--- src/rtl/gen1_tx_scheduler.sv ---
// ---------------------------------------------------------------------------
// gen1_tx_scheduler
//
// Gen1/Gen2 transmit sequencer sitting in front of the per-lane 8b/10b
// scrambler input. Three symbol sources share one 32-bit symbol stream with
// per-byte K flags:
//   * link-layer packet data (data_*)
//   * LTSSM ordered sets such as TS1/TS2/EIOS (os_*)
//   * periodic SKP ordered sets generated internally
// Gaps are filled with logical idle (D0.0). Sources are only switched at
// packet / ordered-set boundaries, so the scrambler never sees an
// interleaved stream.
//
// Parameters:
//   SKP_INTERVAL     symbol times between SKP OS schedules
//   MAX_PENDING_SKP  saturation limit of deferred SKP requests
//   SKP_COUNT        SKP symbols following COM in each SKP OS
//
// Ports:
//   clk_i          symbol-rate clock
//   rst_i          asynchronous active-low reset
//   pipe_width_i   active bytes x 8 (8/16/32, anything else means 32)
//   out_ready_i    PHY accepts the output beat this cycle
//   data_i/data_k_i/data_valid_i/data_last_i/data_ready_o
//                  link-layer beat channel, byte 0 = [7:0] sent first
//   os_i/os_k_i/os_valid_i/os_last_i/os_ready_o
//                  ordered-set beat channel
//   skp_block_i    suppress SKP scheduling (compliance, Detect, elec. idle)
//   data_o/data_k_o/data_valid_o
//                  registered symbol beat towards the scrambler
//   skp_count_o    number of SKP OS inserted (statistics build only)
//
// Build option:
//   GEN1_TX_SKP_STATS_EN  when defined, skp_count_o counts every inserted
//                         SKP OS (wrapping at 16 bits); otherwise it is tied
//                         to zero and no counter exists.
// ---------------------------------------------------------------------------
module gen1_tx_scheduler #(
    parameter int SKP_INTERVAL    = 1180,
    parameter int MAX_PENDING_SKP = 2,
    parameter int SKP_COUNT       = 3
) (
    input  logic        clk_i,
    input  logic        rst_i,
    input  logic [5:0]  pipe_width_i,
    input  logic        out_ready_i,
    input  logic [31:0] data_i,
    input  logic [3:0]  data_k_i,
    input  logic        data_valid_i,
    input  logic        data_last_i,
    output logic        data_ready_o,
    input  logic [31:0] os_i,
    input  logic [3:0]  os_k_i,
    input  logic        os_valid_i,
    input  logic        os_last_i,
    output logic        os_ready_o,
    input  logic        skp_block_i,
    output logic [31:0] data_o,
    output logic [3:0]  data_k_o,
    output logic        data_valid_o,
    output logic [15:0] skp_count_o
);

    localparam int CNT_W    = $clog2(SKP_INTERVAL + 4) + 1;
    localparam int PEND_W   = $clog2(MAX_PENDING_SKP + 1) + 1;
    localparam int SKP_SYMS = SKP_COUNT + 1;
    localparam int BEAT_W   = $clog2(SKP_SYMS + 1) + 1;

    localparam logic [7:0]       SYM_COM    = 8'hBC;
    localparam logic [7:0]       SYM_SKP    = 8'h1C;
    localparam logic [CNT_W-1:0] INTERVAL_C = CNT_W'(SKP_INTERVAL);

    typedef enum logic [1:0] {
        ST_IDLE,
        ST_SKP,
        ST_OS,
        ST_DATA
    } state_t;

    typedef enum logic [1:0] {
        GNT_NONE,
        GNT_SKP,
        GNT_OS,
        GNT_DATA
    } grant_t;

    state_t              state_q;
    state_t              state_d;
    grant_t              grant;
    logic [2:0]          width_q;
    logic [2:0]          width_eff;
    logic [CNT_W-1:0]    interval_q;
    logic [CNT_W-1:0]    interval_d;
    logic [CNT_W-1:0]    interval_sum;
    logic                skp_due;
    logic [PEND_W-1:0]   pending_q;
    logic [PEND_W-1:0]   pending_d;
    logic [BEAT_W-1:0]   skp_beat_q;
    logic [BEAT_W-1:0]   skp_beat_d;
    logic [31:0]         beat_data;
    logic [3:0]          beat_k;
    logic                skp_final;

    // Bytes per beat from the PIPE width code; unsupported codes mean 4 bytes.
    function automatic logic [2:0] decode_width(input logic [5:0] pw);
        case (pw)
            6'd8:    return 3'd1;
            6'd16:   return 3'd2;
            default: return 3'd4;
        endcase
    endfunction

    // The width is sampled live while idle and frozen for the rest of a
    // packet / ordered set, so a width change never splits a transfer.
    assign width_eff = (state_q == ST_IDLE) ? decode_width(pipe_width_i) : width_q;

    // Source grant: in IDLE the priority is SKP > OS > DATA; in any other
    // state the owner of the current transfer keeps the grant until its
    // boundary. Ready is only offered in IDLE when the source is valid, so a
    // source dropping valid before acceptance loses nothing.
    always_comb begin
        grant = GNT_NONE;
        case (state_q)
            ST_IDLE: begin
                if (pending_q != '0) begin
                    grant = GNT_SKP;
                end else if (os_valid_i) begin
                    grant = GNT_OS;
                end else if (data_valid_i) begin
                    grant = GNT_DATA;
                end
            end
            ST_SKP:  grant = GNT_SKP;
            ST_OS:   grant = GNT_OS;
            ST_DATA: grant = GNT_DATA;
            default: grant = GNT_NONE;
        endcase
    end

    assign data_ready_o = out_ready_i && (grant == GNT_DATA);
    assign os_ready_o   = out_ready_i && (grant == GNT_OS);

    // Beat construction and next state. A SKP OS is the symbol string
    // COM, SKP x SKP_COUNT cut into width-sized beats; the beat index says
    // which slice goes out now. The first SKP beat is produced directly from
    // IDLE, so a full-width SKP OS never visits the SKP state at all.
    // Underrun in DATA emits an idle beat but keeps the packet's grant.
    always_comb begin
        int w;
        int beat;
        int sym;
        beat_data  = '0;
        beat_k     = '0;
        state_d    = state_q;
        skp_beat_d = skp_beat_q;
        skp_final  = 1'b0;
        w          = int'(width_eff);
        beat       = (state_q == ST_SKP) ? int'(skp_beat_q) : 0;
        sym        = 0;
        case (grant)
            GNT_SKP: begin
                for (int b = 0; b < 4; b++) begin
                    sym = beat * w + b;
                    if (b < w && sym < SKP_SYMS) begin
                        beat_data[8*b +: 8] = (sym == 0) ? SYM_COM : SYM_SKP;
                        beat_k[b]           = 1'b1;
                    end
                end
                if ((beat + 1) * w >= SKP_SYMS) begin
                    skp_final  = 1'b1;
                    state_d    = ST_IDLE;
                    skp_beat_d = '0;
                end else begin
                    state_d    = ST_SKP;
                    skp_beat_d = BEAT_W'(beat + 1);
                end
            end
            GNT_OS: begin
                state_d = ST_OS;
                if (os_valid_i) begin
                    beat_data = os_i;
                    beat_k    = os_k_i;
                    if (os_last_i) begin
                        state_d = ST_IDLE;
                    end
                end
            end
            GNT_DATA: begin
                state_d = ST_DATA;
                if (data_valid_i) begin
                    beat_data = data_i;
                    beat_k    = data_k_i;
                    if (data_last_i) begin
                        state_d = ST_IDLE;
                    end
                end
            end
            default: begin
                state_d = ST_IDLE;
            end
        endcase
        for (int b = 0; b < 4; b++) begin
            if (b >= w) begin
                beat_data[8*b +: 8] = 8'h00;
                beat_k[b]           = 1'b0;
            end
        end
    end

    // SKP scheduling. The interval accumulator keeps the remainder so the
    // long-term SKP rate is exact for every width. Pending requests saturate;
    // a request arriving on the same beat that finishes a SKP OS cancels out
    // against it. While blocked, the accumulator freezes and requests vanish.
    always_comb begin
        int p;
        interval_sum = interval_q + CNT_W'(width_eff);
        skp_due      = (interval_sum >= INTERVAL_C);
        interval_d   = skp_due ? (interval_sum - INTERVAL_C) : interval_sum;
        p = int'(pending_q) + (skp_due ? 1 : 0)
            - ((skp_final && (pending_q != '0)) ? 1 : 0);
        if (p > MAX_PENDING_SKP) begin
            p = MAX_PENDING_SKP;
        end
        if (p < 0) begin
            p = 0;
        end
        pending_d = PEND_W'(p);
        if (skp_block_i) begin
            interval_d = interval_q;
            pending_d  = '0;
        end
    end

    // Control state only moves when the PHY takes a beat; with out_ready_i
    // low the whole scheduler stalls, including SKP accounting.
    always_ff @(posedge clk_i or negedge rst_i) begin
        if (!rst_i) begin
            state_q    <= ST_IDLE;
            width_q    <= 3'd4;
            interval_q <= '0;
            pending_q  <= '0;
            skp_beat_q <= '0;
        end else if (out_ready_i) begin
            state_q    <= state_d;
            width_q    <= width_eff;
            interval_q <= interval_d;
            pending_q  <= pending_d;
            skp_beat_q <= skp_beat_d;
        end
    end

    // Output register: one cycle from source acceptance to data_o. Once out
    // of reset every accepted cycle carries a valid beat (idle if nothing
    // else), and a stalled cycle simply holds the previous beat.
    always_ff @(posedge clk_i or negedge rst_i) begin
        if (!rst_i) begin
            data_o       <= '0;
            data_k_o     <= '0;
            data_valid_o <= 1'b0;
        end else if (out_ready_i) begin
            data_o       <= beat_data;
            data_k_o     <= beat_k;
            data_valid_o <= 1'b1;
        end
    end

`ifdef GEN1_TX_SKP_STATS_EN
    logic [15:0] skp_count_q;

    // Counts completed SKP ordered sets; wraps silently at 16 bits.
    always_ff @(posedge clk_i or negedge rst_i) begin
        if (!rst_i) begin
            skp_count_q <= '0;
        end else if (out_ready_i && skp_final) begin
            skp_count_q <= skp_count_q + 16'd1;
        end
    end

    assign skp_count_o = skp_count_q;
`else
    assign skp_count_o = '0;
`endif

endmodule

--- config.mk ---
export PLATFORM = ihp-sg13g2
export DESIGN_NAME = gen1_tx_scheduler
export DESIGN_NICKNAME = d
export VERILOG_FILES = /design/src/rtl/gen1_tx_scheduler.sv
export SDC_FILE = /design/constraint.sdc
export NUM_CORES = 1
export LEC_CHECK = 0
export ABC_CLOCK_PERIOD_IN_PS = 3400
export BUFFER_PORTS_ARGS = -buffer_cell sg13g2_buf_4
export CAP_MARGIN = 10
export CORE_MARGIN = 24
export CORE_UTILIZATION = 40
export CTS_CLUSTER_SIZE = 4
export DETAILED_ROUTE_END_ITERATION = 6
export GPL_ROUTABILITY_DRIVEN = 0
export PLACE_DENSITY = 0.65
export SLEW_MARGIN = 20
export SYNTH_ARGS = -nofsm -noshare
export SYNTH_HDL_FRONTEND = slang
export SYNTH_SLANG_ARGS = --single-unit
--- constraint.sdc ---
create_clock -name clk_i -period 3.4 [get_ports clk_i]
set_input_delay 0.85 -clock clk_i [delete_from_list [all_inputs] [get_ports clk_i]]
set_output_delay 0.85 -clock clk_i [all_outputs]
set_load 0.01 [all_outputs]
--- ihp-sg13g2_excerpts/config.mk ---
# Excerpt of ihp-sg13g2/config.mk
# The design's config.mk overrides what is set with ?=.
export DONT_USE_CELLS += \
sg13g2_lgcp_1 \
sg13g2_sighold \
sg13g2_slgcp_1 \
sg13g2_dfrbp_2
export IO_PLACER_V ?= Metal2
export IO_PLACER_H ?= Metal3
export CORE_MARGIN ?= 17.5
export PLACE_DENSITY ?= 0.65
export MIN_ROUTING_LAYER    ?= Metal2
export MAX_ROUTING_LAYER    ?= Metal5
--- ihp-sg13g2_excerpts/tech.lef ---
# Excerpt of ihp-sg13g2/lef/sg13g2_tech.lef
LAYER Metal2
  TYPE ROUTING ;
  DIRECTION VERTICAL ;
  PITCH 0.48 ;
  WIDTH 0.20 ;
END Metal2
LAYER Metal3
  TYPE ROUTING ;
  DIRECTION HORIZONTAL ;
  PITCH 0.42 ;
  WIDTH 0.20 ;
END Metal3
LAYER Metal4
  TYPE ROUTING ;
  DIRECTION VERTICAL ;
  PITCH 0.48 ;
  WIDTH 0.20 ;
END Metal4
LAYER Metal5
  TYPE ROUTING ;
  DIRECTION HORIZONTAL ;
  PITCH 0.42 ;
  WIDTH 0.20 ;
END Metal5
# Excerpt of ihp-sg13g2/lef/sg13g2_stdcell.lef
SITE CoreSite
  CLASS CORE ;
  SIZE 0.48 BY 3.78 ;
END CoreSite
--- ihp-sg13g2_excerpts/setRC.tcl ---
# Excerpt of ihp-sg13g2/setRC.tcl
# kohm/um and pF/um, for estimates until the routed wires are extracted.
set_layer_rc -layer Metal2 -resistance 2.53519E-03 -capacitance 1.69121E-04
set_layer_rc -layer Metal3 -resistance 1.54329E-03 -capacitance 1.82832E-04
set_layer_rc -layer Metal4 -resistance 6.31424E-04 -capacitance 1.66454E-04
set_layer_rc -layer Metal5 -resistance 6.84051E-04 -capacitance 8.57431E-05
set_wire_rc -signal -resistance 2.07259E-03 -capacitance 1.73072E-04
set_wire_rc -clock -resistance 2.48603E-03 -capacitance 1.44812E-04
--- ihp-sg13g2_excerpts/cells.lib ---
/* An excerpt, not the whole library; the values are those that the flow read. It holds, for a
   selection of cell families, the type with the most instances after synthesis (run 1). It also
   covers part of the worst setup path after layout (run 1). Delay tables are given for some arcs of
   that path, cut to the rows and columns near its slews and loads. Where several tables fit an
   arc's edges, the slowest sets its delay; tables that set no delay on this path are left out.
   Other cells, attributes and tables are omitted. */
/* ihp-sg13g2/lib/sg13g2_stdcell_typ_1p20V_25C.lib */
library (sg13g2_stdcell_typ_1p20V_25C) {
  delay_model : table_lookup;
  capacitive_load_unit (1,pf);
  leakage_power_unit : "1pW";
  time_unit : "1ns";
  voltage_unit : "1V";
  nom_temperature : 25;
  nom_voltage : 1.2;
  operating_conditions (sg13g2_stdcell_typ_1p20V_25C) {
    process : 1;
    temperature : 25;
    voltage : 1.2;
  }
  lu_table_template (TIMING_DELAY_7x7ds1) {
    variable_1 : input_net_transition;
    variable_2 : total_output_net_capacitance;
  }
  cell (sg13g2_a221oi_1) {
    area : 14.5152;
    pin (Y) {
      direction : "output";
      function : "!((A1*A2)+(B1*B2)+C1)";
      max_capacitance : 0.3;
      timing () {
        related_pin : "A1";
        timing_sense : negative_unate;
        timing_type : combinational;
        when : "(A2 * B1 * !B2 * !C1)";
        cell_rise (TIMING_DELAY_7x7ds1) {
          index_1 ("0.0966, 0.174");
          index_2 ("0.001, 0.0234");
          values ( \
            "0.135137, 0.3378", \
            "0.154811, 0.360753" \
          );
        }
      }
    }
    pin (A1) {
      direction : "input";
      capacitance : 0.00296655;
    }
    pin (A2) {
      direction : "input";
      capacitance : 0.00300247;
    }
    pin (B1) {
      direction : "input";
      capacitance : 0.00292453;
    }
    pin (B2) {
      direction : "input";
      capacitance : 0.00302059;
    }
    pin (C1) {
      direction : "input";
      capacitance : 0.0028559;
    }
  }
  cell (sg13g2_buf_1) {
    area : 7.2576;
    pin (X) {
      direction : "output";
      function : "A";
      max_capacitance : 0.3;
      timing () {
        related_pin : "A";
        timing_sense : positive_unate;
        timing_type : combinational;
        cell_fall (TIMING_DELAY_7x7ds1) {
          index_1 ("0.0186, 0.0966");
          index_2 ("0.0234, 0.039");
          values ( \
            "0.107891, 0.142774", \
            "0.142136, 0.177085" \
          );
        }
      }
    }
    pin (A) {
      direction : "input";
      capacitance : 0.00226339;
    }
  }
  cell (sg13g2_dfrbpq_1) {
    area : 48.9888;
    cell_leakage_power : 510.516;
    pin (Q) {
      direction : "output";
      function : "IQ";
      max_capacitance : 0.3;
    }
    pin (CLK) {
      direction : "input";
      capacitance : 0.00276968;
    }
    pin (D) {
      direction : "input";
      capacitance : 0.00141962;
    }
    pin (RESET_B) {
      direction : "input";
      capacitance : 0.00508666;
    }
    ff (IQ,IQN) {
      clear : "RESET_B'";
      clocked_on : "CLK";
      next_state : "D";
    }
  }
  cell (sg13g2_nand2_1) {
    area : 7.2576;
    cell_leakage_power : 81.2456;
    pin (Y) {
      direction : "output";
      function : "!(A*B)";
      max_capacitance : 0.3;
    }
    pin (A) {
      direction : "input";
      capacitance : 0.00288593;
    }
    pin (B) {
      direction : "input";
      capacitance : 0.00297812;
    }
  }
  cell (sg13g2_nor2_2) {
    area : 10.8864;
    pin (Y) {
      direction : "output";
      function : "!(A+B)";
      max_capacitance : 0.3;
      timing () {
        related_pin : "A";
        timing_sense : negative_unate;
        timing_type : combinational;
        cell_fall (TIMING_DELAY_7x7ds1) {
          index_1 ("0.0186, 0.0966, 0.174");
          index_2 ("0.001, 0.0234");
          values ( \
            "0.0236448, 0.0508169", \
            "0.0488899, 0.091966", \
            "0.0630889, 0.119788" \
          );
        }
      }
    }
    pin (A) {
      direction : "input";
      capacitance : 0.00580332;
    }
    pin (B) {
      direction : "input";
      capacitance : 0.00560432;
    }
  }
  cell (sg13g2_o21ai_1) {
    area : 9.072;
    cell_leakage_power : 126.64;
    pin (Y) {
      direction : "output";
      function : "!((A1+A2)*B1)";
      max_capacitance : 0.3;
    }
    pin (A1) {
      direction : "input";
      capacitance : 0.00337155;
    }
    pin (A2) {
      direction : "input";
      capacitance : 0.0033406;
    }
    pin (B1) {
      direction : "input";
      capacitance : 0.00320963;
    }
  }
  cell (sg13g2_or4_1) {
    area : 14.5152;
    pin (X) {
      direction : "output";
      function : "(A+B+C+D)";
      max_capacitance : 0.3;
      timing () {
        related_pin : "A";
        timing_sense : positive_unate;
        timing_type : combinational;
        cell_fall (TIMING_DELAY_7x7ds1) {
          index_1 ("0.0186, 0.0966, 0.174");
          index_2 ("0.001, 0.0234, 0.039");
          values ( \
            "0.186325, 0.273292, 0.314355", \
            "0.21251, 0.299456, 0.341238", \
            "0.231399, 0.318971, 0.360401" \
          );
        }
      }
      timing () {
        related_pin : "D";
        timing_sense : positive_unate;
        timing_type : combinational;
        cell_fall (TIMING_DELAY_7x7ds1) {
          index_1 ("0.0186, 0.0966, 0.174");
          index_2 ("0.001, 0.0234");
          values ( \
            "0.140717, 0.227439", \
            "0.166576, 0.253652", \
            "0.190548, 0.278023" \
          );
        }
      }
    }
    pin (A) {
      direction : "input";
      capacitance : 0.00258785;
    }
    pin (B) {
      direction : "input";
      capacitance : 0.00249715;
    }
    pin (C) {
      direction : "input";
      capacitance : 0.00246439;
    }
    pin (D) {
      direction : "input";
      capacitance : 0.00238229;
    }
  }
  cell (sg13g2_xor2_1) {
    area : 14.5152;
    pin (X) {
      direction : "output";
      function : "(A^B)";
      max_capacitance : 0.3;
      timing () {
        related_pin : "B";
        timing_sense : positive_unate;
        timing_type : combinational;
        when : "!A";
        cell_fall (TIMING_DELAY_7x7ds1) {
          index_1 ("0.0186, 0.0966");
          index_2 ("0.001, 0.0234");
          values ( \
            "0.0809645, 0.141876", \
            "0.112178, 0.174534" \
          );
        }
      }
    }
    pin (A) {
      direction : "input";
      capacitance : 0.00574527;
    }
    pin (B) {
      direction : "input";
      capacitance : 0.00513561;
    }
  }
}
== Word-level counts from Yosys, hierarchy flattened ==
Cells that the tools add are included.
W data, S select, Z words.

* Input port bits: 86
* Latch bits: 0
* ROM bits: 0
* Bits in registers: 61
* Word-level logic and storage cells: 106
* Memories kept: 0
* Memory bits (writable): 0

* Div/mod/pow operators: 0
* Shift-type cells: 0
* Add/sub/neg operators: 8
* Multiplexer cells: 48
* Bitwise operators: 1
* Multiply operators: 2
* Reduce and logical (&&, ||, !) cells: 15
* Magnitude comparators: 16
* Equal/unequal tests: 8

{| class="wikitable"
|+ Operator list
! operator !! count
|-
| $logic_not A32 Y1 || 4
|-
| $lt A32 B4 Y1 const B || 3
|-
| $mux W32 || 3
|-
| $mux W8 || 12
|-
| $pmux W32 S3 || 1
|-
| $add A32 B2 Y32 const B || 1
|-
| $add A32 B3 Y32 const B || 1
|-
| $ge A32 B4 Y1 const B || 1
|-
| $lt A32 B1 Y1 const B || 1
|-
| $mul A32 B4 Y32 || 1
|-
| $mux W4 || 4
|-
| $mux W2 || 7
|-
| $mux W1 || 13
|-
| $add A12 B3 Y12 || 1
|-
| $ge A12 B11 Y1 const B || 1
|-
| $mux W12 || 1
|-
| $pmux W4 S3 || 1
|-
| $sub A12 B11 Y12 const B || 1
|-
| $mux W3 || 3
|-
| $add A7 B2 Y8 const B || 1
|-
| $eq A2 B2 Y1 const B || 4
|-
| $lt A8 B3 Y1 const B || 1
|-
| $pmux W2 S4 || 1
|-
| $logic_and A1 B1 Y1 || 7
|-
| other kinds (18) || 24
|}

== Logic depth before layout (Yosys ltp) ==
Gate-level depths: netlist (run 1).

* Word-level depth: 15
* Depth in mapped cells: 15
* Gate-level depth less buffers: 10

== Worst setup path after synthesis (run 1) ==
No wires, ideal clock.

* Path type: input-to-reg
* From: in pipe_width_i[0]
* To: reg interval_q[3]
* Stages on the path: 14
* Data arrival time: 2.553 ns
* Buffers on the path: 4
* Required time: 3.274 ns
* Setup time: 0.126 ns
* Slack: 0.722 ns
* Cells stage by stage: or4_1 -> buf_2 -> or4_1 -> buf_4 -> a221oi_1 -> nor3_2 -> a221oi_1 -> buf_2 -> o21ai_1 -> nor2_2 -> buf_8 -> o21ai_1 -> a221oi_1 -> xor2_1

* Word-level cells in the longest chain between the ends: 6
* Elaborated cells on any way between the ends: 8

{| class="wikitable"
|+ RTL lines
! what !! RTL line !! source
|-
| start: declaration || 45 || <nowiki>input logic [5:0] pipe_width_i,</nowiki>
|-
| $eq A6 B5 Y1 or $eq A6 B4 Y1 (tied branches) || 106 || <nowiki>case (pw)</nowiki>
|-
| $pmux W3 S2 * || 106 ||
|-
| $mux W3 * || 115 || <nowiki>assign width_eff = (state_q == ST_IDLE) ? decode_width(pipe_width_i) : width_q;</nowiki>
|-
| $add A12 B3 Y12 * || 216 || <nowiki>interval_sum = interval_q + CNT_W'(width_eff);</nowiki>
|-
| $sub A12 B11 Y12 or $ge A12 B11 Y1 (tied branches) || 218, 217 ||
|-
| $mux W12 * || 218 || <nowiki>interval_d = skp_due ? (interval_sum - INTERVAL_C) : interval_sum;</nowiki>
|-
| end signal: assignment || 246 || <nowiki>interval_q <= interval_d;</nowiki>
|-
| end: declaration || 92 || <nowiki>logic [CNT_W-1:0] interval_q;</nowiki>
|}

Mark *: on every way between the ends. The rest lies on a longest branch, timed or not.
A chain may end at the register's enable or synchronous reset.

== Worst setup path in the final report (run 1) ==
* From: in pipe_width_i[0]
* To: reg interval_q[4]

The elaborated chain is that of the path after synthesis.

== The excerpt's cells in the synthesized netlist (run 1) ==
{| class="wikitable"
|+ Cells by type
! library cell !! count !! total area (um^2)
|-
| nand2_1 || 74 || 537.1
|-
| o21ai_1 || 66 || 598.8
|-
| dfrbpq_1 || 60 || 2,939.3
|-
| buf_1 || 47 || 341.1
|-
| a221oi_1 || 15 || 217.7
|-
| xor2_1 || 5 || 72.6
|-
| or4_1 || 3 || 43.5
|-
| nor2_2 || 2 || 21.8
|-
| types not in the excerpt (21) || 223 || 2,130.8
|-
| all cells || 495 || 6,902.7
|}

== Worst setup path after layout (run 1), arc by arc ==
Loads are pin plus wire capacitance. Wire resistance can move a delay away from a plain table lookup.

* Path type: input-to-reg
* Arrival at the input port: 0.8500 ns

{| class="wikitable"
|+ Arcs
! library cell !! pins !! transitions !! wire delay to the input (ns) !! input transition (ns) !! fanout !! output load (pF) !! arc delay (ns)
|-
| buf_4 || A to X || fall to fall || 0.0001 || 0.0001 || 1 || 0.0032 || 0.0551
|-
| or4_1 || A to X || fall to fall || 0.0000 || 0.0174 || 5 || 0.0177 || 0.2505
|-
| or4_1 || D to X || fall to fall || 0.0002 || 0.0911 || 4 || 0.0143 || 0.2164
|-
| a221oi_1 || A2 to Y || fall to rise || 0.0001 || 0.0785 || 3 || 0.0154 || 0.2704
|-
| or3_1 || A to X || rise to rise || 0.0002 || 0.2513 || 4 || 0.0160 || 0.2006
|-
| a22oi_1 || B1 to Y || rise to fall || 0.0002 || 0.0773 || 6 || 0.0325 || 0.1978
|-
| nor2_2 || A to Y || fall to rise || 0.0005 || 0.2134 || 5 || 0.0252 || 0.1760
|-
| nor2_2 || A to Y || rise to fall || 0.0002 || 0.1395 || 4 || 0.0158 || 0.0902
|-
| buf_1 || A to X || fall to fall || 0.0000 || 0.0808 || 7 || 0.0306 || 0.1509
|-
| a221oi_1 || A1 to Y || fall to rise || 0.0004 || 0.1006 || 1 || 0.0074 || 0.1938
|-
| a21oi_1 || A1 to Y || rise to fall || 0.0001 || 0.1573 || 1 || 0.0066 || 0.1132
|-
| xor2_1 || B to X || fall to fall || 0.0001 || 0.0781 || 1 || 0.0025 || 0.1090
|}

* Data arrival time: 2.8760 ns
* Required time: 3.6048 ns
* Slack: 0.7288 ns

==> results_dict.tcl, run 1 <==
set metrics [dict create \
    power_density_mw_per_mm2 296.1 \
    clock_sinks 60 \
    worstPathRequired_ns 3.60 \
    drtPass1Iterations 4 \
    drv_fanout 1 \
    switching_share 0.2807 \
    diodes 0 \
    min_from "data_o[0]" \
    dieArea_mm2 0.03218 \
    drive_gt1_frac 0.2243 \
    ys_seq_elements 60 \
    syn_inst 495 \
    post_drt_wl_per_cell_um 28.36 \
    ctsResizeCount 0 \
    htreeDepth 4 \
    clkTransAtPathRegs_ns 0.03 \
    grt_pass1_wl_um 27510 \
    clockPowerShare 0.214 \
    synth-seq-area-share 0.4258 \
    hold_end "data_o[0]" \
    num_rows 34 \
    synth_cell_type_count 29 \
    end_kind "flop" \
    multiInputGateArea_mm2 0.003368 \
    p_switching_uw 753.2 \
    tightestPinTransition_ns 0.4310 \
    max_cap_violations 0 \
    n_tap_cell 0 \
    numPortBuffers 124 \
    slew_headroom 0.8281 \
    area_growth_pct 31.22 \
    grt_pass1_vias 4042 \
    finalCritPeriodShare 0.7857 \
    ys_top_cells_by_area "dfrbpq_1, o21ai_1, nand2_1, a21oi_1, buf_1" \
    ir_drop_v 0.003814 \
    critPathTopFamily "simple AND/OR/NAND/NOR gates" \
    regArea_mm2 0.002939 \
    grtUsageTotal 0.07585 \
    ys.flop_type "dfrbpq_1" \
    ff2ff_setup_slack_ns 1.05 \
    hold_path.class "flop to flop" \
    critPathBufInv 2 \
    viasPerCell 6.051 \
    hold_buffers 0 \
    cts_tree "done" \
    ys_warn_count 1 \
    p_leak_uw 0.5459 \
    power_frac_comb 0.296 \
    r2r_start "state_q[0]" \
    hpwl_um 15170 \
    outcome "finished, violations left" \
    critPathMaxFanout 7 \
    synth.largest_area_cell "dfrbpq_1" \
    cts_root_buf "buf_4" \
    hold_violations 0 \
    drtIter0Drc 227 \
    syn_area_mm2 0.006904 \
    p_int_uw 1929 \
    fillers 971 \
    worst_r2r_endpoint "interval_q[4]" \
    cpMaxStageDelayCell "a221oi_1" \
    timing.hold.ws_ns 0.2897 \
    postCtsSetupRepairBufs 0 \
    cts.path.max_buffers 2 \
    coreArea_mm2 0.01684 \
    fin_worst_skew_ns 0.006965 \
    antenna_found_initial 0 \
    worstRegToRegCells 12 \
    rsz0062_at_grt "false" \
    die_w_um 179.4 \
    crit_path_max_incr_delay_ns 0.27 \
    die_h_um 179.4 \
    fmaxAchievable_ghz 0.3744 \
    drt-total-wl_um 18210 \
    cp.arrival_ns 2.88 \
    start_kind "primary input" \
    fin_nets 726 \
    ios 141 \
    post-route-min-period_ns 2.671 \
    drc 0 \
    grt_overflow_total 0 \
    worstPathCellList "buf_4 > or4_1 > or4_1 > a221oi_1 > or3_1 > a22oi_1 > nor2_2 > nor2_2 > buf_1 > a221oi_1 > a21oi_1 > xor2_1" \
    netlist.area_leader.share 0.4258 \
    vias 3885 \
    holdPathStages 2 \
    violations "max-fanout violations" \
    setup_viol 0 \
    start_util 0.4099 \
    ant_nets 0 \
    syn_avg_cell_area_um2 13.95 \
    cts_buffers 17 \
    critPathKind "primary input to flop" \
    power_frac_seq 0.490 \
    tns_ns 0 \
    clk_latency_ns 0.33 \
    drv_slew 0 \
    grt_max_degree 17 \
]
==> stage by stage <==
stage | power [µW] | worst slack, ns | utilization | cell area (µm²) | instances
after detailed placement | 2118 | 0.4360 | 0.5134 | 8646 | 621
after global routing | 2828 | 0.5870 | 0.5379 | 9059 | 642
after floorplan | 1767 | 0.7219 | - | 7013 | 510
final | 2683 | 0.7288 | 0.5379 | 9059 | 642
after CTS | 2696 | 0.7748 | 0.5379 | 9059 | 642
after global placement | 2106 | 0.5600 | 0.5134 | 8646 | 621
==> registers in the layout, indices dropped and copies added (netlist names) <==
name / cells
width_q: 3
interval_q: 12
pending_q: 2
data_k_o: 4
state_q: 2
skp_beat_q: 4
data_valid_o: 1
data_o: 32
==> power groups by stage <==
stage / clock (µW) / combinational [µW] / sequential [µW]
6_report: 574 / 794 / 1310
3_5_place_dp: 0 / 794 / 1320
5_1_grt: 616 / 879 / 1330
3_3_place_gp: 0 / 789 / 1320
4_1_cts: 582 / 799 / 1320
2_1_floorplan: 0 / 464 / 1300
==> final cells by class <==
cell class	instances	area share
multi-input cells	358	0.3717
repair buffers	168	0.2339
clock inverters	4	0.002403
tie cells	16	0.01282
clock buffers	17	0.04326
flip-flops and latches	60	0.3245
inverters	19	0.01142
==> placed cells by master (no fill, tap or decap), drive strengths merged, types with 3 or more instances in the layout <==
cell type | Yosys | routed
xnor2 | 12 | 12
or2 | 10 | 10
dfrbpq | 60 | 60
or4 | 3 | 3
and2 | 9 | 9
nor2 | 37 | 37
buf | 57 | 185
tielo | 1 | 16
a21oi | 41 | 41
nand2b | 5 | 5
xor2 | 5 | 5
nor3 | 12 | 12
nand4 | 5 | 5
a21o | 8 | 8
nand2 | 74 | 74
nor2b | 8 | 8
a221oi | 15 | 15
o21ai | 66 | 66
nor4 | 4 | 4
inv | 19 | 23
a22oi | 30 | 30
nand3 | 11 | 11
==> worst max-delay path by stage <==
stage,start,to,slack (ns),cells after the start
detailed placement,pipe_width_i[0],interval_q[3],0.44,12
finish,pipe_width_i[0],interval_q[4],0.73,12
CTS,pipe_width_i[0],interval_q[3],0.77,12
floorplan,pipe_width_i[0],interval_q[3],0.72,14
global route,pipe_width_i[0],interval_q[3],0.59,12
global placement,pipe_width_i[0],interval_q[4],0.56,12
==> cells in the mapped netlist, types with 8 or more instances <==
cell / number
or2_1: 10
a21oi_1: 41
dfrbpq_1: 60
xnor2_1: 12
o21ai_1: 66
a22oi_1: 30
and2_1: 9
nor2_1: 35
nor2b_1: 8
nand3_1: 11
a221oi_1: 15
a21o_1: 8
inv_1: 19
nor3_1: 11
buf_1: 47
nand2_1: 74
==> cell families after synthesis <==
| family | share of synthesized area |
|---|---|
| mux | 0.002629 |
| simple gates | 0.2153 |
| buf+inv | 0.08543 |
| flops | 0.4258 |
| compound gates | 0.2340 |
| other cells | 0.001051 |
| xor+xnor | 0.03575 |
==> worst min-delay path, delay by kind of cell, from the launching register on <==
family / cells / cell delay (ns)
compound gates: 1 / 0.04
flops: 1 / 0.18
simple gates: 1 / 0.04
==> layer usage <==
metal	wire length (µm)	track usage	vias up
Metal4	414	0.001566	0
Metal3	9422	0.1333	79
Metal1	-	-	2025
Metal5	0	0	-
Metal2	8374	0.1726	1781
No activity file was read; power rests on OpenSTA's default activity.
==> inputs of run 2 (changes only) <==
--- a/config.mk
+++ b/config.mk
@@ -5,7 +5,7 @@
 export SDC_FILE = /design/constraint.sdc
 export NUM_CORES = 1
 export LEC_CHECK = 0
-export ABC_CLOCK_PERIOD_IN_PS = 3400
+export ABC_CLOCK_PERIOD_IN_PS = 2290
 export BUFFER_PORTS_ARGS = -buffer_cell sg13g2_buf_4
 export CAP_MARGIN = 10
 export CORE_MARGIN = 24
@@ -13,7 +13,7 @@
 export CTS_CLUSTER_SIZE = 4
 export DETAILED_ROUTE_END_ITERATION = 6
 export GPL_ROUTABILITY_DRIVEN = 0
-export PLACE_DENSITY = 0.65
+export PLACE_DENSITY = 0.68
 export SLEW_MARGIN = 20
 export SYNTH_ARGS = -nofsm -noshare
 export SYNTH_HDL_FRONTEND = slang
==> constraint.sdc (replaced) <==
create_clock -name clk_i -period 2.29 [get_ports clk_i]
set_input_delay 0.5725 -clock clk_i [delete_from_list [all_inputs] [get_ports clk_i]]
set_output_delay 0.5725 -clock clk_i [all_outputs]
set_load 0.01 [all_outputs]
==> results_dict.tcl, run 2 (synthesis results as in run 1) <==
set metrics [dict create \
    hold_buffers 0 \
    ir_drop_v 0.008985 \
    hold_violations 0 \
    top_register "data_o" \
    grt_pass1_wl_um 27840 \
    viasPerCell 6.117 \
    drive_gt1_frac 0.2260 \
    finalCritPeriodShare 0.8685 \
    numPortBuffers 124 \
    ff2ff_setup_slack_ns 0.38 \
    drtPass1Iterations 4 \
    coreArea_mm2 0.01684 \
    start_util 0.4099 \
    max_cap_violations 0 \
    cts.path.max_buffers 2 \
    grt_pass1_vias 4105 \
    postCtsSetupRepairBufs 0 \
    drv_slew 0 \
    grtUsageTotal 0.07737 \
    clock_sinks 60 \
    worstRegToRegCells 12 \
    final_common_cell "buf_4" \
    p_leak_uw 0.5416 \
    holdPathStages 2 \
    clk_latency_ns 0.33 \
    largestRegisters "data_o x32, interval_q x12" \
    drc 0 \
    hpwl_um 15660 \
    antenna_found_initial 0 \
    area_growth_pct 34.35 \
    finalPower_uw 4042 \
    min_from "data_o[24]" \
    most-common-layout-cells "buf_4, nand2_1, o21ai_1, buf_1, dfrbpq_1" \
    cp.arrival_ns 2.19 \
    cts_root_buf "buf_4" \
    die_w_um 179.4 \
    post_drt_wl_per_cell_um 27.88 \
    hold_end "data_o[24]" \
    crit_path_start "pipe_width_i[0]" \
    start_kind "primary input" \
    largest_reg_flops 32 \
    grt_max_degree 17 \
    fin_worst_skew_ns 0.004798 \
    rsz0062_at_grt "false" \
    tns_ns 0 \
    dr_wl_metal4_um 781 \
    hold_path.class "flop to flop" \
    drtIter0Drc 312 \
    wl_metal3_um 9432 \
    metal2_length_um 8411 \
    fin_nets 752 \
    ios 141 \
    slew_headroom 0.8861 \
    die_h_um 179.4 \
    critPathMaxFanout 6 \
    worst_r2r_endpoint "interval_q[4]" \
    dieArea_mm2 0.03218 \
    ant_nets 0 \
    drv_fanout 1 \
    diodes 0 \
    worstPathRequired_ns 2.49 \
    vias 4086 \
    cts_buffers 17 \
    r2r_start "state_q[0]" \
    violations "max-fanout violations" \
    setup_viol 0 \
    drt-total-wl_um 18620 \
    post-route-min-period_ns 1.989 \
    end_kind "flop" \
    ctsResizeCount 0 \
    num_rows 34 \
    tightestPinTransition_ns 0.2857 \
    fmaxAchievable_ghz 0.5028 \
    final_core_util 0.5507 \
    clkTransAtPathRegs_ns 0.03 \
    final-instance-count-excl-fill 668 \
    htreeDepth 4 \
    outcome "finished, violations left" \
    power_density_mw_per_mm2 435.8 \
    n_tap_cell 0 \
    cts_tree "done" \
    grt_overflow_total 0 \
    dp.cells 647 \
    critPathKind "primary input to flop" \
]
-- run 2: worst max-delay path, cell delays in order --
cell	delay (ns)
buf_4	0.06
or4_1	0.22
or4_1	0.18
a221oi_1	0.23
nor3_2	0.08
a221oi_1	0.16
buf_1	0.18
nor2_1	0.07
nor2_1	0.10
a221oi_1	0.10
a21oi_1	0.11
xor2_1	0.12
-- run 2: per-stage QoR --
step           hold WS (ns)  setup WS [ns]  area, µm²
2_1_floorplan        0.2730       -0.06765       7013
3_3_place_gp         0.2830        0.04652       8862
3_5_place_dp         0.2847       -0.02093       8862
4_1_cts              0.2956         0.3246       9275
5_1_grt              0.3084         0.1610       9275
6_report             0.2927         0.3012       9275
-- run 2: worst max-delay path by stage --
stage | cells after the start | end | slack [ns]
finish | 12 | interval_q[4] | 0.30
global route | 11 | data_o[28] | 0.16
CTS | 12 | interval_q[4] | 0.32
detailed placement | 12 | pending_q[1] | -0.02
global placement | 12 | pending_q[1] | 0.05
floorplan | 14 | interval_q[3] | -0.07
-- run 2: final cells by class --
cell class	count	area [µm²]
fill	926	7566
clock inverter	4	21.77
multi-input combinational	358	3368
sequential	60	2939
tie	16	116.1
clock buffer	17	391.9
timing repair buffer	194	2335
inverter	19	103.4
-- run 2: layer usage --
layer | global-route usage | part of all wire | vias up
Metal5 | 0 | 0 | -
Metal2 | 0.1785 | 0.45 | 1874
Metal4 | 0.001851 | 0.042 | 0
Metal1 | - | - | 2080
Metal3 | 0.1339 | 0.51 | 132
-- run 2: power by group --
part	total, µW	internal, µW	switching (µW)
logic	1250	568	678
clock network	837	530	307
registers	1960	1810	149
==> inputs of run 3 (changes only) <==
--- a/config.mk
+++ b/config.mk
@@ -8,12 +8,12 @@
 export ABC_CLOCK_PERIOD_IN_PS = 2290
 export BUFFER_PORTS_ARGS = -buffer_cell sg13g2_buf_4
 export CAP_MARGIN = 10
-export CORE_MARGIN = 24
 export CORE_UTILIZATION = 40
 export CTS_CLUSTER_SIZE = 4
 export DETAILED_ROUTE_END_ITERATION = 6
 export GPL_ROUTABILITY_DRIVEN = 0
 export PLACE_DENSITY = 0.68
+export RECOVER_POWER = 100
 export SLEW_MARGIN = 20
 export SYNTH_ARGS = -nofsm -noshare
 export SYNTH_HDL_FRONTEND = slang
==> results_dict.tcl, run 3 (synthesis results as in run 1) <==
set metrics [dict create \
    hpwl_um 14900 \
    area_growth_pct 30.91 \
    num_rows 34 \
    crit_path_start "pipe_width_i[0]" \
    grt_pass1_vias 4208 \
    post_drt_wl_per_cell_um 27.35 \
    power_frac_comb 0.292 \
    r2r_start "state_q[1]" \
    worstPathCellList "buf_4 > or4_1 > or4_1 > a221oi_1 > nor3_1 > a221oi_1 > o21ai_1 > nor2_1 > buf_2 > o21ai_1 > a21oi_1 > xor2_1" \
    finalCritPeriodShare 0.9379 \
    clkTransAtPathRegs_ns 0.03 \
    wl_metal3_um 9073 \
    cpMaxStageDelayCell "or4_1" \
    ff2ff_setup_slack_ns 0.19 \
    ios 141 \
    clockPowerShare 0.216 \
    antenna_found_initial 0 \
    critPathMaxFanout 6 \
    critPathKind "primary input to flop" \
    final-instance-count-excl-fill 669 \
    ir_drop_v 0.008054 \
    die_w_um 166.4 \
    cts.path.max_buffers 2 \
    rsz0062_at_grt "false" \
    highest_layer "Metal4" \
    metal2_length_um 8602 \
    end_kind "flop" \
    hold_violations 0 \
    worstPathRequired_ns 2.49 \
    vias 4119 \
    finalPower_uw 3937 \
    ant_nets 0 \
    tightestPinTransition_ns 0.3927 \
    cp.arrival_ns 2.35 \
    start_util 0.4099 \
    drc 0 \
    dp.cells 648 \
    drt-total-wl_um 18300 \
    die_h_um 166.4 \
    dieArea_mm2 0.02768 \
    hold_end "data_o[2]" \
    switching_share 0.2863 \
    slew_headroom 0.8434 \
    largest_reg_flops 32 \
    max_cap_violations 0 \
    fin_nets 753 \
    hold_buffers 0 \
    setup_viol 0 \
    dr_wl_metal4_um 624 \
    post-route-min-period_ns 2.148 \
    outcome "finished, violations left" \
    grt_overflow_total 0 \
    grtUsageTotal 0.09010 \
    min_from "data_o[2]" \
    diodes 0 \
    start_kind "primary input" \
    cts_root_buf "buf_4" \
    drv_slew 0 \
    grt_pass1_wl_um 28530 \
    crit_path_max_incr_delay_ns 0.22 \
    drtPass1Iterations 7 \
    power_density_mw_per_mm2 435.6 \
    drv_fanout 1 \
    most-common-layout-cells "buf_1, buf_4, nand2_1, o21ai_1, dfrbpq_1" \
    p_leak_uw 0.5371 \
    largestRegisters "data_o x32, interval_q x12" \
    postCtsSetupRepairBufs 0 \
    htreeDepth 4 \
    ctsResizeCount 0 \
    final_common_cell "buf_1" \
    cts_tree "done" \
    cts_buffers 17 \
    p_switching_uw 1127 \
    critPathBufInv 2 \
    grt_max_degree 17 \
    critPathTopFamily "simple AND/OR/NAND/NOR gates" \
    n_tap_cell 0 \
    violations "max-fanout violations" \
    final_core_util 0.5366 \
    coreArea_mm2 0.01684 \
    viasPerCell 6.157 \
    holdPathStages 2 \
    fin_worst_skew_ns 0.004296 \
    clock_sinks 60 \
    worst_r2r_endpoint "interval_q[5]" \
    drtIter0Drc 305 \
    top_register "data_o" \
    hold_path.class "flop to flop" \
    numPortBuffers 124 \
    clk_latency_ns 0.33 \
    fmaxAchievable_ghz 0.4656 \
    fillers 985 \
    drive_gt1_frac 0.1540 \
    worstRegToRegCells 12 \
    p_int_uw 2809 \
    power_frac_seq 0.493 \
]
==> run 3: changes by cell type in the layout (fill, tap and decap cells not counted), sizes merged <==
cell	before	now
dlygate4sd2	0	12
buf	211	200
==> run 3: through the flow <==
stage | setup WS [ns] | hold slack, ns | instance area, µm² | TNS [ns]
detailed placement | -0.1217 | 0.2847 | 8865 | -0.7319
global placement | -0.04490 | 0.2816 | 8865 | -0.1359
global route | 0.01335 | 0.3031 | 9038 | 0
finish | 0.1422 | 0.2862 | 9038 | 0
floorplan | -0.06765 | 0.2730 | 7013 | -0.1704
CTS | 0.2193 | 0.2954 | 9279 | 0
==> run 3: power groups by stage <==
stage,clock [µW],combinational [µW],sequential [µW]
after floorplan,0,691,1940
after global placement,0,1210,1950
after detailed placement,0,1230,1960
after CTS,865,1240,1950
after global routing,919,1280,1970
final,850,1150,1940
==> run 3: worst reg2reg max path, delay by kind of cell, from the launching register on <==
kind | cells | stage delay (ns)
flip-flops | 1 | 0.22
buffers and inverters | 2 | 0.32
AO/OA/AOI/OAI | 5 | 0.70
AND/OR/NAND/NOR | 4 | 0.63
XOR/XNOR | 1 | 0.12
==> run 3: worst max-delay path by stage <==
stage | endpoint | slack (ns) | depth (start not counted)
final | interval_q[5] | 0.14 | 12
after CTS | interval_q[5] | 0.22 | 12
after detailed placement | interval_q[5] | -0.12 | 12
after global placement | interval_q[5] | -0.04 | 12
after floorplan | interval_q[3] | -0.07 | 14
after global routing | interval_q[5] | 0.01 | 12
==> run 3: layer usage <==
metal,track usage,vias to the layer above
Metal5,0,-
Metal3,0.1574,119
Metal4,0,0
Metal1,-,2083
Metal2,0.2079,1917
==> run 3: cell type report <==
type / instances / area [µm²] / share of cell area
repair buffers: 195 / 2108 / 0.2333
clock buffers: 17 / 391.9 / 0.04336
flip-flops and latches: 60 / 2939 / 0.3252
inverters: 19 / 103.4 / 0.01144
clock inverters: 4 / 21.77 / 0.002409
tie cells: 16 / 116.1 / 0.01285
multi-input cells: 358 / 3357 / 0.3714
